<file path="src/rtl/cpu_trace_buffer.sv">
// rtl/cpu_trace_buffer.sv - timestamped branch/fetch trace FIFO fed by CPU debug outputs
// Optional fetch tracing is built in when CPU_TRACE_ALL_FETCH_EN is defined.
module cpu_trace_buffer #(
  parameter int DEPTH_LOG2 = 3,
  parameter int TS_W       = 16
) (
  input  logic                  clk,
  input  logic                  reset,
  input  logic [15:0]           debug_pc,
  input  logic [31:0]           debug_instruction,
  input  logic [1:0]            debug_state,
  input  logic                  debug_change_pc,
  input  logic [15:0]           debug_data_address,
  input  logic                  enable,
  input  logic                  clear,
  input  logic                  rd_ready,
  output logic                  rd_valid,
  output logic [15:0]           rd_pc,
  output logic [15:0]           rd_target,
  output logic [31:0]           rd_instr,
  output logic [TS_W-1:0]       rd_time,
  output logic                  rd_kind,
  output logic [DEPTH_LOG2:0]   count,
  output logic                  full,
  output logic                  empty,
  output logic [7:0]            overflow_cnt
);

  localparam int DEPTH = 1 << DEPTH_LOG2;
  localparam int CW    = DEPTH_LOG2 + 1;

  logic [TS_W-1:0]       ts;
  logic                  prev_change;
  logic [DEPTH_LOG2-1:0] wr_ptr;
  logic [DEPTH_LOG2-1:0] rd_ptr;

  logic [15:0]     mem_pc    [DEPTH];
  logic [15:0]     mem_tgt   [DEPTH];
  logic [31:0]     mem_instr [DEPTH];
  logic [TS_W-1:0] mem_ts    [DEPTH];

  logic branch_ev;
  logic fetch_ev;
  logic event_hit;
  logic pop;
  logic accept;
  logic drop;

  assign branch_ev = debug_change_pc & ~prev_change;

`ifdef CPU_TRACE_ALL_FETCH_EN
  logic [1:0] prev_state;
  logic       mem_kind [DEPTH];

  assign fetch_ev = (debug_state == 2'd0) && (prev_state != 2'd0);

  always_ff @(posedge clk) begin
    if (!reset) begin
      prev_state <= 2'd3;
    end else begin
      prev_state <= debug_state;
      if (!clear && accept) begin
        mem_kind[wr_ptr] <= ~branch_ev;
      end
    end
  end

  assign rd_kind = rd_valid ? mem_kind[rd_ptr] : 1'b0;
`else
  logic unused_state;

  assign unused_state = ^debug_state;
  assign fetch_ev     = 1'b0;
  assign rd_kind      = 1'b0;
`endif

  assign event_hit = branch_ev | fetch_ev;
  assign rd_valid  = (count != '0);
  assign empty     = (count == '0);
  assign full      = (count == CW'(DEPTH));
  assign pop       = rd_valid & rd_ready;
  // A pop frees the head slot at the same edge, so a full FIFO can still take a write.
  assign accept    = event_hit & enable & (~full | pop);
  assign drop      = event_hit & enable & ~accept;

  always_ff @(posedge clk) begin
    if (!reset) begin
      ts           <= '0;
      prev_change  <= 1'b0;
      wr_ptr       <= '0;
      rd_ptr       <= '0;
      count        <= '0;
      overflow_cnt <= '0;
    end else begin
      ts          <= ts + 1'b1;
      prev_change <= debug_change_pc;
      if (clear) begin
        wr_ptr       <= '0;
        rd_ptr       <= '0;
        count        <= '0;
        overflow_cnt <= '0;
      end else begin
        if (accept) begin
          wr_ptr <= wr_ptr + 1'b1;
        end
        if (pop) begin
          rd_ptr <= rd_ptr + 1'b1;
        end
        count <= count + CW'(accept) - CW'(pop);
        if (drop && overflow_cnt != 8'hFF) begin
          overflow_cnt <= overflow_cnt + 1'b1;
        end
      end
    end
  end

  // Entry storage has no reset; the read port is gated by rd_valid instead.
  always_ff @(posedge clk) begin
    if (reset && !clear && accept) begin
      mem_pc[wr_ptr]    <= debug_pc;
      mem_tgt[wr_ptr]   <= branch_ev ? debug_data_address : 16'h0000;
      mem_instr[wr_ptr] <= debug_instruction;
      mem_ts[wr_ptr]    <= ts;
    end
  end

  assign rd_pc     = rd_valid ? mem_pc[rd_ptr]    : '0;
  assign rd_target = rd_valid ? mem_tgt[rd_ptr]   : '0;
  assign rd_instr  = rd_valid ? mem_instr[rd_ptr] : '0;
  assign rd_time   = rd_valid ? mem_ts[rd_ptr]    : '0;

endmodule

</file>
<file path="config.mk">
export PLATFORM = ihp-sg13g2
export DESIGN_NAME = cpu_trace_buffer
export DESIGN_NICKNAME = d
export VERILOG_FILES = /design/src/rtl/cpu_trace_buffer.sv
export SDC_FILE = /design/constraint.sdc
export NUM_CORES = 1
export LEC_CHECK = 0
export BUFFER_PORTS_ARGS = -buffer_cell sg13g2_buf_1
export CORE_ASPECT_RATIO = 2
export CORE_UTILIZATION = 65
export CTS_CLUSTER_SIZE = 5
export DETAILED_ROUTE_END_ITERATION = 6
export GPL_TIMING_DRIVEN = 0
export PLACE_DENSITY = 0.85
export SKIP_CTS_REPAIR_TIMING = 1
export SKIP_LAST_GASP = 1
export SYNTH_ARGS = -nofsm -noshare
export SYNTH_HDL_FRONTEND = slang
export SYNTH_SLANG_ARGS = --single-unit
</file>
<file path="constraint.sdc">
create_clock -name clk -period 2.7 [get_ports clk]
set_input_delay 0.54 -clock clk [delete_from_list [all_inputs] [get_ports clk]]
set_output_delay 0.54 -clock clk [all_outputs]
set_load 0.005 [all_outputs]
</file>
# == Word level (Yosys, flattened, before mapping) ==
# Memory sizes are Yosys's and may differ from the RTL's. A register that Yosys moved wholly into a read port is not among the register bits.
# Cells that the tools add are included.
# Widths: inputs -> output; s select.
# word_totals
mem_count,4
inputBits,72
mem_bits_rw,640
register_bits,35
output_inout_bits,96
wordCells,50
# op_classes
eq_ne,2
n_addsub,6
bitwise_logic,10
n_reduce_logical,7
n_mux,15
# memory_table
name,words,word_bits,rd,rd_ports_with_merged_regs,wr,line_no,text
mem_instr,8,32,1,1,1,39,logic [31:0] mem_instr [DEPTH];
mem_pc,8,16,1,1,1,37,logic [15:0] mem_pc [DEPTH];
mem_tgt,8,16,1,1,1,38,logic [15:0] mem_tgt [DEPTH];
mem_ts,8,16,1,1,1,40,logic [TS_W-1:0] mem_ts [DEPTH];
# ops
op,n
$mux 16,4
$mux 32,1
$mux 3,8
$add 16x1->16 const B,1
$add 8x1->8 const B,1
$ne 8x8->1 const B,1
$add 3x1->3 const B,2
$and 1x1->1,5
$add 4x1->4,1
$eq 4x4->1 const B,1
$logic_not 4->1,1
$not 1->1,4
$reduce_bool 4->1,1
$sub 4x1->4,1
$logic_and 1x1->1,3
$mux 1,2
$reduce_or 2->1,1
$logic_not 1->1,1
$or 1x1->1,1

# == Longest topological paths before layout ==
# Gate-level depths: netlist of run 1.
# logic_depth
ltp_word,7
mapped_depth,8
mapped_depth_nobuf,6

# == Worst setup path after synthesis of run 1 ==
# OpenSTA, ideal clock, no wires.
# synth_path
path_type,input to register
start,in debug_change_pc
end,mem mem_ts[6][0]
setup_time_ns,0.122
t_arrival_ns,1.419
slack_ns,1.159
t_required_ns,2.578
n_path_buf,4
path_stages,8
cell_sequence,nand3b_1 buf_4 a21oi_2 buf_8 and4_2 buf_8 buf_8 mux2_1
# synth_between
elab_chain_cells,6
# synth_lines
item,line_no,text
from (decl),12,"input logic debug_change_pc,"
$and 1x1->1,49,assign branch_ev = debug_change_pc & ~prev_change;
$and 1x1->1 (2 in a row),83,assign accept = event_hit & enable & (~full | pop);
$logic_and 1x1->1,119,if (reset && !clear && accept) begin
$mux 1,119,
$mux 1 (not written as such),123,mem_ts[wr_ptr] <= ts;
to (decl),40,
# Every way passes these cells.

==> results list, run 1 <==
* Run status: finished with violations
* Violations in the final reports: max-fanout violations
- Register area share after synthesis: 56.6%
- CTS tree: done
- For this block, the initial DRC count from the detailed router was 1257.
- Tap cells: 0
* Worst setup endpoint: rd_instr[29]
* Share of the cycle needed by the critical path after routing: 94.8%
- After floorplanning, the core was sized to cover 89600 µm².
- Unrepaired setup endpoints after global routing: false
- After detailed placement, the total cell area comes to 65500 µm².
- The initial antenna violation count was 1.
* Ordered cell list for the critical path: buf_1 > buf_1 > buf_1 > buf_1 > mux4_1 > nand2b_1 > a21oi_1 > buf_1
- For this run, the top clock speed supported by timing is 0.391 GHz.
- Register share of total power: 48.2%
- On the critical path the largest part of the delay comes from buffers and inverters.
- Counting buffers and inverters, the worst setup path is 8 cells deep.
- Number of warnings reported in the yosys synthesis log: 1
- Clock latency on the worst-skew pair: 0.39 ns
- Across all setup checks in the final design, the least slack found is 0.140 ns.
* Longest Clk Path Bufs: 4
* Largest net degree at the start of global routing: 17
* Clock buffer count from CTS: 185
* Area of the mapped netlist: 58600 µm²
- Total of max-cap violations: 0
- Measured along the x axis, the die boundary spans 247 µm.
- Post-CTS clock slew at the launch and capture registers of the worst setup and hold paths: 0.02 ns
- The count of endpoints failing hold in the final timing report came to 0.
- Actual slew at the worst max-slew pin: 0.488 ns
- Startpoint type of the worst setup path: flip-flop
* Class of the worst hold path: input pin to flip-flop
- Subtracting the final worst setup slack from the clock period gives 2.56 ns.
- Global routing used 0.733% of the available Metal4 tracks.
- The initial utilization of the core area, before any placement, comes to 65.4%.
* Metal2 demand-to-capacity share in global routing: 37.2%
* Setup crit end kind: output port
* Vertical extent of the die: 460 µm
* Global-route usage over all layers: 14.2%
* Switching share of power: 15.4%
- Logic pwr share: 3.0%
- The number of max-slew violations in the final report is 0.
- Number of library cell types mapped by synthesis: 35
- Largest area contributor in the synthesized netlist: sg13g2_dfrbpq_1
- Count of state elements after synthesis: 678
- CP most frequent cell: sg13g2_buf_1
- Share of Yosys cell area claimed by the top area cell type: 56.6%
* Vias per Instance: 6.29
- Clock tree synthesis selected as its root buffer the cell sg13g2_buf_16.
* Peak-usage layer in the global routing report: Metal2
* Cells on worst reg2reg path: 10
- The number of global-route vias before repair came to 21900.
- CTS Sinks: 678
- On the critical path, the stage with the largest delay is an instance of sg13g2_buf_1.
- Slew Limit Headroom: 80.5%
- In this run the static leakage power is 1690 nW.
* Post-DP HPWL: 85000 µm
- Dividing the detail-routed wire length by the instance count gives 37.4 µm.
- Largest cells by area after synthesis: sg13g2_dfrbpq_1 (57%), sg13g2_mux2_1 (20%), sg13g2_mux4_1 (10%), sg13g2_buf_16 (2.5%), sg13g2_buf_8 (1.6%)
- Of the total power, the clock network draws 48.8%.
- The internal portion of the total power is 24.8 mW.
* Initial DRT Pass Iterations: 5
* Post-placement worst setup slack: 0.146 ns
- Setup violations remaining at the end of the flow were counted as 0.
- Final net count: 3351
- The worst setup path is of the flip-flop to output port kind.
- Clock H-tree levels: 5
- The critical path contains buffers and inverters numbering 5 combined.
- Top flip-flop cell by instance count after synthesis: sg13g2_dfrbpq_1
* Number of max-fanout violations in the final report: 1
* Capture instance of the worst register-to-register path: mem_ts[7][13]$_DFFE_PP_
- In this run the worst path has a maximum fanout of 8.
* Setup slack of the worst register-to-register path: 0.75 ns
- Critical Path Max Stage Delay: 0.31 ns
- Final estimated routing congestion in global placement: 0.527
- The routed layout has 20700 vias.
- In this run the power density over the cells is 395 nW/µm².
* Layout Skew: 0.0153 ns
- Post-detailed-routing wire length: 123000 µm
- Number of port buffers: 115
- Share of layout cells above drive strength 1: 10.4%
* Layout overhead on the synthesized area: 26.7%
* Per-instance average area after synthesis: 27.3 µm²
* Wire length of the first global-routing pass: 181000 µm
- Data on the critical path arrives at its endpoint at 2.02 ns.
- The startpoint identified for the worst register-to-register timing path is count[2]$_SDFF_PP0_.
* Setup TNS: 0 ns
- Hold is met by 0.307 ns.
- At the worst endpoint, the required time is 2.16 ns.
* Peak supply drop: 15.4 mV
- Metal3 routing resource usage after global routing: 20.6%
- Overall die area: 114000 µm²
- After floorplanning, the core was divided into 112 placement rows.
- 0 antenna diodes ended up in the layout.
- The analysis attributes to net switching a power of 4.51 mW.
* Post-route antenna net violation count: 0
- 168 I/O pins were placed.
- After technology mapping, the gate count stands at 2151.
- After routing the design area is 74300 µm².
* Gr ovfl total: 0
- DR DRC count: 0
==> layout make-up <==
class	instances	area, µm²
flip-flops and latches	678	33200
multi-input cells	1212	21500
fillers	2595	15300
clock buffers	193	8750
tie cells	679	4930
plain buffers	249	3850
repair buffers	265	1970
inverters	9	52.6
clock inverters	1	7.26
==> cells by family (layout without fill, tap and decap cells) <==
| kind of cell | after synthesis | after routing | share of synthesized area [%] |
|---|---|---|---|
| muxes | 802 | 802 | 30.3 |
| DFF | 678 | 678 | 56.6 |
| and+or+nand+nor | 292 | 292 | 4.34 |
| buffers and inverters | 259 | 717 | 6.66 |
| AOI/OAI and AO/OA | 97 | 97 | 1.55 |
| xor gates and xnor gates | 21 | 21 | 0.520 |
| other | 2 | 679 | 0.0248 |
==> cells in the final DEF (no fill, tap or decap), types with 4 or more instances in the layout <==
master             n
sg13g2_a21oi_1    87
sg13g2_and2_1     40
sg13g2_and4_1      4
sg13g2_buf_1     371
sg13g2_buf_16    225
sg13g2_buf_2      57
sg13g2_buf_4      13
sg13g2_buf_8      41
sg13g2_dfrbpq_1  677
sg13g2_inv_1       7
sg13g2_mux2_1    642
sg13g2_mux4_1    160
sg13g2_nand2_1    91
sg13g2_nand2b_1   82
sg13g2_nand3_1    13
sg13g2_nand4_1    15
sg13g2_nor2_1     15
sg13g2_nor2b_1     9
sg13g2_nor3_1     10
sg13g2_nor4_1      7
sg13g2_tiehi     678
sg13g2_xnor2_1    10
sg13g2_xor2_1     11
==> state kept, by name, summed over array words and instances, names as in the netlist, named ones only <==
name and flops:
overflow_cnt 8, mem_instr 256, rd_ptr 3, count 4
wr_ptr 3, mem_ts 128, mem_tgt 128, prev_change 1
mem_pc 128, ts 16
==> layer usage <==
metal	wire length, µm	up-vias
Metal1	-	10100
Metal2	67300	9941
Metal3	50400	648
Metal4	5250	7
Metal5	15	-
==> per-stage QoR <==
stage / instances / utilization (%) / total power, mW
finish: 3286 / 82.9 / 29.3
global route: 3286 / 82.9 / 29.8
CTS: 3287 / 82.8 / 29.2
detailed placement: 3093 / 73.1 / 15.0
global placement: 2943 / 71.8 / 15.0
floorplan: 2828 / - / 14.8
==> power by group through the flow <==
stage	Clock (mW)	Combinational [mW]	Sequential (mW)
5_1_grt	14.7	0.967	14.1
2_1_floorplan	0	0.648	14.2
6_report	14.3	0.889	14.1
3_3_place_gp	0	0.783	14.2
4_1_cts	14.2	0.852	14.1
3_5_place_dp	0	0.822	14.2
==> cell usage after synthesis, drive strengths merged (9+ instances only) <==
| master | count |
|---|---|
| buf | 250 |
| dfrbpq | 678 |
| inv | 9 |
| nand2 | 91 |
| nor2 | 15 |
| nand2b | 82 |
| nor3 | 11 |
| and2 | 40 |
| mux2 | 642 |
| nand3 | 13 |
| xnor2 | 10 |
| nand4 | 15 |
| nor2b | 9 |
| mux4 | 160 |
| xor2 | 11 |
| a21oi | 88 |
==> worst min-delay path by stage <==
stage	start	end	slack, ns	cells past startpoint
final	reset	ts[3]$_SDFF_PN0_	0.31	2
after floorplan	mem_instr[4][0]$_DFFE_PP_	mem_instr[4][0]$_DFFE_PP_	0.30	1
after detailed placement	mem_instr[0][17]$_DFFE_PP_	mem_instr[0][17]$_DFFE_PP_	0.31	1
after CTS	reset	ts[3]$_SDFF_PN0_	0.24	2
after global placement	mem_tgt[4][6]$_DFFE_PP_	mem_tgt[4][6]$_DFFE_PP_	0.31	1
after global routing	reset	ts[3]$_SDFF_PN0_	0.24	2
(Power assumes the default switching activity.)
==> run 2, diff against run 1 <==
--- a/config.mk
+++ b/config.mk
@@ -10,8 +10,9 @@
 export CORE_UTILIZATION = 65
 export CTS_CLUSTER_SIZE = 5
 export DETAILED_ROUTE_END_ITERATION = 6
-export GPL_TIMING_DRIVEN = 0
+export GPL_TIMING_DRIVEN = 1
 export PLACE_DENSITY = 0.85
+export SETUP_SLACK_MARGIN = 0.15
 export SKIP_CTS_REPAIR_TIMING = 1
 export SKIP_LAST_GASP = 1
 export SYNTH_ARGS = -nofsm -noshare
==> results list, run 2 (synthesis results as in run 1) <==
* Largest net degree at the start of global routing: 17
* Fmax: 0.416 GHz
- For this design, the slowest cell found on the critical path is sg13g2_mux4_1.
- DR DRC count: 0
- Logic pwr share: 2.9%
* Io pins: 168
* Area of the core: 89600 µm²
* Ordered cell list for the critical path: buf_2 > buf_1 > buf_2 > mux4_1 > nand2_1 > a21oi_1 > buf_1
- Run status: finished with violations
- Power Internal: 24.8 mW
* Initial antenna violation count: 0
- Peak supply drop: 5.32 mV
- The clock reaches the later pin of the worst-skew pair after 0.39 ns.
- The final reports fail on max-fanout violations.
- Once the floorplan was initialized, standard cells occupied 65.4% of the core.
* Number of hold violations in the final report: 0
- The worst hold path belongs to the class flip-flop to flip-flop.
- Diodes inserted: 0
* Vertical extent of the die: 460 µm
- Gr ovfl total: 0
- Register share of total power: 48.3%
* Layout overhead on the synthesized area: 22.3%
* Time the final worst path needs with I/O delays and setup: 2.41 ns
* Tap cells: 0
- Of the available clock period, the critical path in the final layout requires 89.1%.
- Post-route antenna net violation count: 0
- Overall power consumption after layout is estimated at 29.3 mW.
* Unrepaired setup endpoints after global routing: false
* CTS Sinks: 678
- Setup crit end kind: output port
- Register containing the most flip-flops in the final layout: mem_instr
- Final estimated routing congestion in global placement: 0.523
- Power Dens Cells: 408 nW/µm²
- Number of max-fanout violations in the final report: 1
* Req. time, crit path: 2.16 ns
* Share of layout cells above drive strength 1: 8.14%
- Number of port buffers: 164
* Final number of setup-violating endpoints: 0
- For this block, the routed nets add up to 108000 µm of wire.
- Clock-pin slew was measured on the worst setup and hold paths at 0.02 ns.
- Commonest cells after routing, fill and taps aside: sg13g2_tiehi (678), sg13g2_dfrbpq_1 (677), sg13g2_mux2_1 (642)
- Global-route usage over all layers: 12.5%
* Setup TNS: 0 ns
- CP max FO: 8
* Critical path's top delay family: buffers and inverters
* Wire length of the first global-routing pass: 164000 µm
- Final net count: 3260
* Most common cell after layout, fill and taps aside: sg13g2_tiehi
- Number of max-slew violations in the final report: 0
- Max reg flops: 256
* Worst Path Buf+Inv: 4
- TritonCTS built the clock tree.
- Detailed placement finished with a half-perimeter wire length of 70300 µm.
* Site Rows: 112
- The floorplan step defined a die boundary enclosing 114000 µm².
- The analysis attributes to cell leakage a power of 1770 nW.
- Arrival time reported for the critical path endpoint: 1.87 ns
- Switching share of power: 15.3%
* Clock buffer count from CTS: 185
- Clock H-tree levels: 5
- On the final layout, the worst hold slack is 0.313 ns.
* Critical Path Max Stage Delay: 0.32 ns
- In this run, placement finished with an instance count of 3001.
* Clock group share of total power: 48.9%
- For this run, the number of standard cells in the final layout without fillers is 3195.
- The number of global-route vias before repair came to 21200.
* Clk root buf: sg13g2_buf_16
- In this run the horizontal extent of the chip is 247 µm.
* Wire length per cell: 33.8 µm
- Headroom to the max-slew limit came out at 76.9%.
- Total number of vias: 19800
* Switching Power: 4.47 mW
- The longest clock path from root to sink contains 4 buffers.
- DRT iter0 DRCs: 1130
- Critical path type: flip-flop to output port
- Across the routed clock network, the largest skew measured is 0.0113 ns.
* Initial DRT Pass Iterations: 5
- For the pin with the worst max-slew slack, the measured transition is 0.580 ns.
- Setup ws final: 0.295 ns
- STA classifies the critical path startpoint as a flip-flop.
* Post-placement worst setup slack: 0.259 ns
* Vias per Instance: 6.19
- Total of max-cap violations: 0
-- run 2: worst reg2reg max path: cells and delay by family (launching register included) --
| kind | cells | stage delay, ns |
|---|---|---|
| AND/OR/NAND/NOR | 2 | 0.73 |
| buffers and inverters | 3 | 0.66 |
| AO/OA/AOI/OAI | 1 | 0.22 |
| multiplexers | 1 | 0.19 |
| flip-flops | 1 | 0.17 |
-- run 2: power groups by stage --
stage,clock network (mW),registers [mW],logic [mW]
2_1_floorplan,0,14.2,0.648
3_3_place_gp,0,14.2,0.759
3_5_place_dp,0,14.2,0.778
4_1_cts,14.3,14.1,0.804
5_1_grt,14.7,14.1,0.917
6_report,14.3,14.1,0.834
-- run 2: per-layer routing --
layer	wire (µm)	GRT usage [%]	share of wire, %	vias to the layer above
Metal3	43200	17.7	40	503
Metal4	3520	0.374	3.3	0
Metal2	61200	33.5	57	9395
Metal5	0	0	0	-
Metal1	-	-	-	9890
-- run 2: through the flow --
| stage | cell area (µm²) | util, % |
|---|---|---|
| detailed placement | 62900 | 70.2 |
| CTS | 71700 | 80.0 |
| global route | 71700 | 80.0 |
| finish | 71700 | 80.0 |
| global placement | 62900 | 70.2 |
| floorplan | 63600 | - |
-- run 2: area by class of cell --
class                   instances  area (µm²)
inverters                       9        52.6
tie cells                     679        4930
multi-input cells            1212       21500
clock buffers                 193        8750
clock inverters                 1        7.26
repair buffers                423        3250
flip-flops and latches        678       33200
fillers                      2806       17900
-- run 2: final timing paths --
kind | from | end | slack [ns] | depth (start not counted)
hold reg to reg | mem_tgt[0][13]$_DFFE_PP_ | mem_tgt[0][13]$_DFFE_PP_ | 0.31 | 1
setup / recovery | flip-flop | rd_pc[5] | 0.29 | 7
setup reg to reg | prev_change$_SDFF_PN0_ | mem_instr[3][19]$_DFFE_PP_ | 0.60 | 7
hold / removal | mem_tgt[0][13]$_DFFE_PP_ | mem_tgt[0][13]$_DFFE_PP_ | 0.31 | 1
==> run 3, diff against run 2 <==
--- a/config.mk
+++ b/config.mk
@@ -7,11 +7,11 @@
 export LEC_CHECK = 0
 export BUFFER_PORTS_ARGS = -buffer_cell sg13g2_buf_1
 export CORE_ASPECT_RATIO = 2
-export CORE_UTILIZATION = 65
+export CORE_UTILIZATION = 50
 export CTS_CLUSTER_SIZE = 5
 export DETAILED_ROUTE_END_ITERATION = 6
 export GPL_TIMING_DRIVEN = 1
-export PLACE_DENSITY = 0.85
+export PLACE_DENSITY = 0.67
 export SETUP_SLACK_MARGIN = 0.15
 export SKIP_CTS_REPAIR_TIMING = 1
 export SKIP_LAST_GASP = 1
==> constraint.sdc (replaced) <==
create_clock -name clk -period 2.3 [get_ports clk]
set_input_delay 0.46 -clock clk [delete_from_list [all_inputs] [get_ports clk]]
set_output_delay 0.46 -clock clk [all_outputs]
set_load 0.005 [all_outputs]
==> results list, run 3 (synthesis results as in run 1) <==
* Total number of vias: 18600
- Register containing the most flip-flops in the final layout: mem_instr
- The number of global-route vias before repair came to 21100.
- Io pins: 168
* CP max FO: 7
* Number of port buffers: 164
- The number of buffers and inverters on the critical path is 4.
* Post-detailed-routing wire length: 106000 µm
- After the flow finishes, the layout carries non-filler instances totaling 3197.
* Layout overhead on the synthesized area: 23.3%
- Wire length of the first global-routing pass: 161000 µm
* Effective utilization at floorplan: 50.6%
- Setup ws final: 0.261 ns
* Time the final worst path needs with I/O delays and setup: 2.04 ns
- 0 antenna diodes ended up in the layout.
- FILL cells: 5262
- Across the VDD grid, the largest voltage drop is 5.93 mV.
* Slew Limit Headroom: 85.1%
* Multi-input logic area: 21500 µm²
- DRT iter0 DRCs: 752
- Req. time, crit path: 1.84 ns
- The cell family contributing the most delay on the critical path is buffers and inverters.
- Ordered cell list for the critical path: buf_8 > buf_4 > buf_4 > mux4_1 > nand2b_1 > a21oi_1 > buf_1
- Initial antenna violation count: 0
- Number of max-slew violations in the final report: 0
- Setup violations remaining at the end of the flow were counted as 0.
* Share of layout cells above drive strength 1: 10.1%
* Number of hold violations in the final report: 0
* Utilization after layout: 62.4%
- Wire length per cell: 33.1 µm
- Fmax: 0.491 GHz
- The clock passes through at most 4 buffers.
* Actual slew at the worst max-slew pin: 0.374 ns
- The first detailed-routing pass took 4 iterations.
- The clock tree synthesis step divided the H-tree into 5 levels.
* Horiz. Die Dim: 277 µm
* Vias per Instance: 5.83
- Area of the core: 116000 µm²
- The flow inserted 0 tap cells.
* Arrival time reported for the critical path endpoint: 1.58 ns
- For the worst-skew pair, the clock arrives at the later sink with an insertion delay of 0.39 ns.
* Setup TNS: 0 ns
* Vertical extent of the die: 519 µm
- Clock buffer count from CTS: 185
- Leaving out fill and tap cells, the most frequent cell in the layout is sg13g2_tiehi.
* Class of the worst hold path: input pin to flip-flop
- Entering global routing, the biggest net connects 17 pins.
- CTS tree: done
* Power Dens Cells: 474 nW/µm²
* Violations in the final reports: max-fanout violations
* CTS Sinks: 678
- Across the whole layout, storage elements account for 33200 µm².
- Counting tap cells, the placed design contains a total of 3001 instances.
* Leakage power figure: 3310 nW
- Layout Skew: 0.0121 ns
* Share of the cycle needed by the critical path after routing: 88.6%
- STA classifies the critical path endpoint as an output port.
* CP most frequent cell: sg13g2_buf_4
* Startpoint type of the worst setup path: flip-flop
- Critical Path Max Stage Delay: 0.27 ns
- Total design power: 34.2 mW
* DR DRC count: 0
* Final net count: 3262
* Final estimated routing congestion in global placement: 0.499
- The slowest stage of the critical path is the sg13g2_mux4_1 cell.
- Clk root buf: sg13g2_buf_16
- Setup repair after global routing could not meet its margin everywhere.
- Global-route usage over all layers: 9.59%
- Number of max-fanout violations in the final report: 1
- The top cell types in the final layout, fill and taps aside, are sg13g2_tiehi (678), sg13g2_dfrbpq_1 (673), sg13g2_mux2_1 (642).
- Overall die area: 144000 µm²
- Max-cap violations in this run came to 0.
- Post-CTS clock slew at the launch and capture registers of the worst setup and hold paths: 0.02 ns
* Critical path type: flip-flop to output port
- Post-route antenna net violation count: 0
* Run status: finished with violations
* Gr ovfl total: 0
- Post-placement worst setup slack: 0.126 ns
- Post-DP HPWL: 78300 µm
- Max reg flops: 256
- Site Rows: 127
[run 3: changes by cell type in the layout (fill, tap and decap cells not counted), sizes merged]
cell	change
buf	+2
[run 3: report_power, final]
part           total (mW)  internal, mW  switching [mW]
combinational       0.969         0.488           0.480
sequential           16.6          16.4           0.122
clock                16.7          12.2            4.54
[run 3: routing by layer]
| layer | vias up | routed length, µm | global-route usage, % |
|---|---|---|---|
| Metal5 | - | 12 | 0 |
| Metal4 | 2 | 918 | 0.0382 |
| Metal3 | 151 | 43800 | 14.3 |
| Metal2 | 8610 | 61000 | 25.0 |
| Metal1 | 9876 | - | - |
[run 3: final timing paths]
| path | startpoint | end | slack [ns] | depth (start not counted) |
|---|---|---|---|---|
| max | flip-flop | rd_instr[25] | 0.26 | 7 |
| min reg2reg | mem_instr[2][9]$_DFFE_PP_ | mem_instr[2][9]$_DFFE_PP_ | 0.31 | 1 |
| max reg2reg | count[2]$_SDFF_PP0_ | mem_pc[0][14]$_DFFE_PP_ | 0.46 | 8 |
| min | debug_change_pc | prev_change$_SDFF_PN0_ | 0.25 | 2 |
[run 3: area by class of cell]
| cell class | instances | share of cell area, % |
|---|---|---|
| flip-flops and latches | 678 | 45.9 |
| multi-input cells | 1212 | 29.8 |
| clock buffers | 193 | 12.1 |
| tie cells | 679 | 6.81 |
| repair buffers | 425 | 5.26 |
| inverters | 9 | 0.0728 |
| clock inverters | 1 | 0.0100 |
[run 3: through the flow]
step	area, µm²	hold WS (ns)
final	72300	0.254
after global routing	72300	0.181
after CTS	72000	0.183
after detailed placement	63200	0.309
after global placement	63200	0.308
after floorplan	63600	0.298
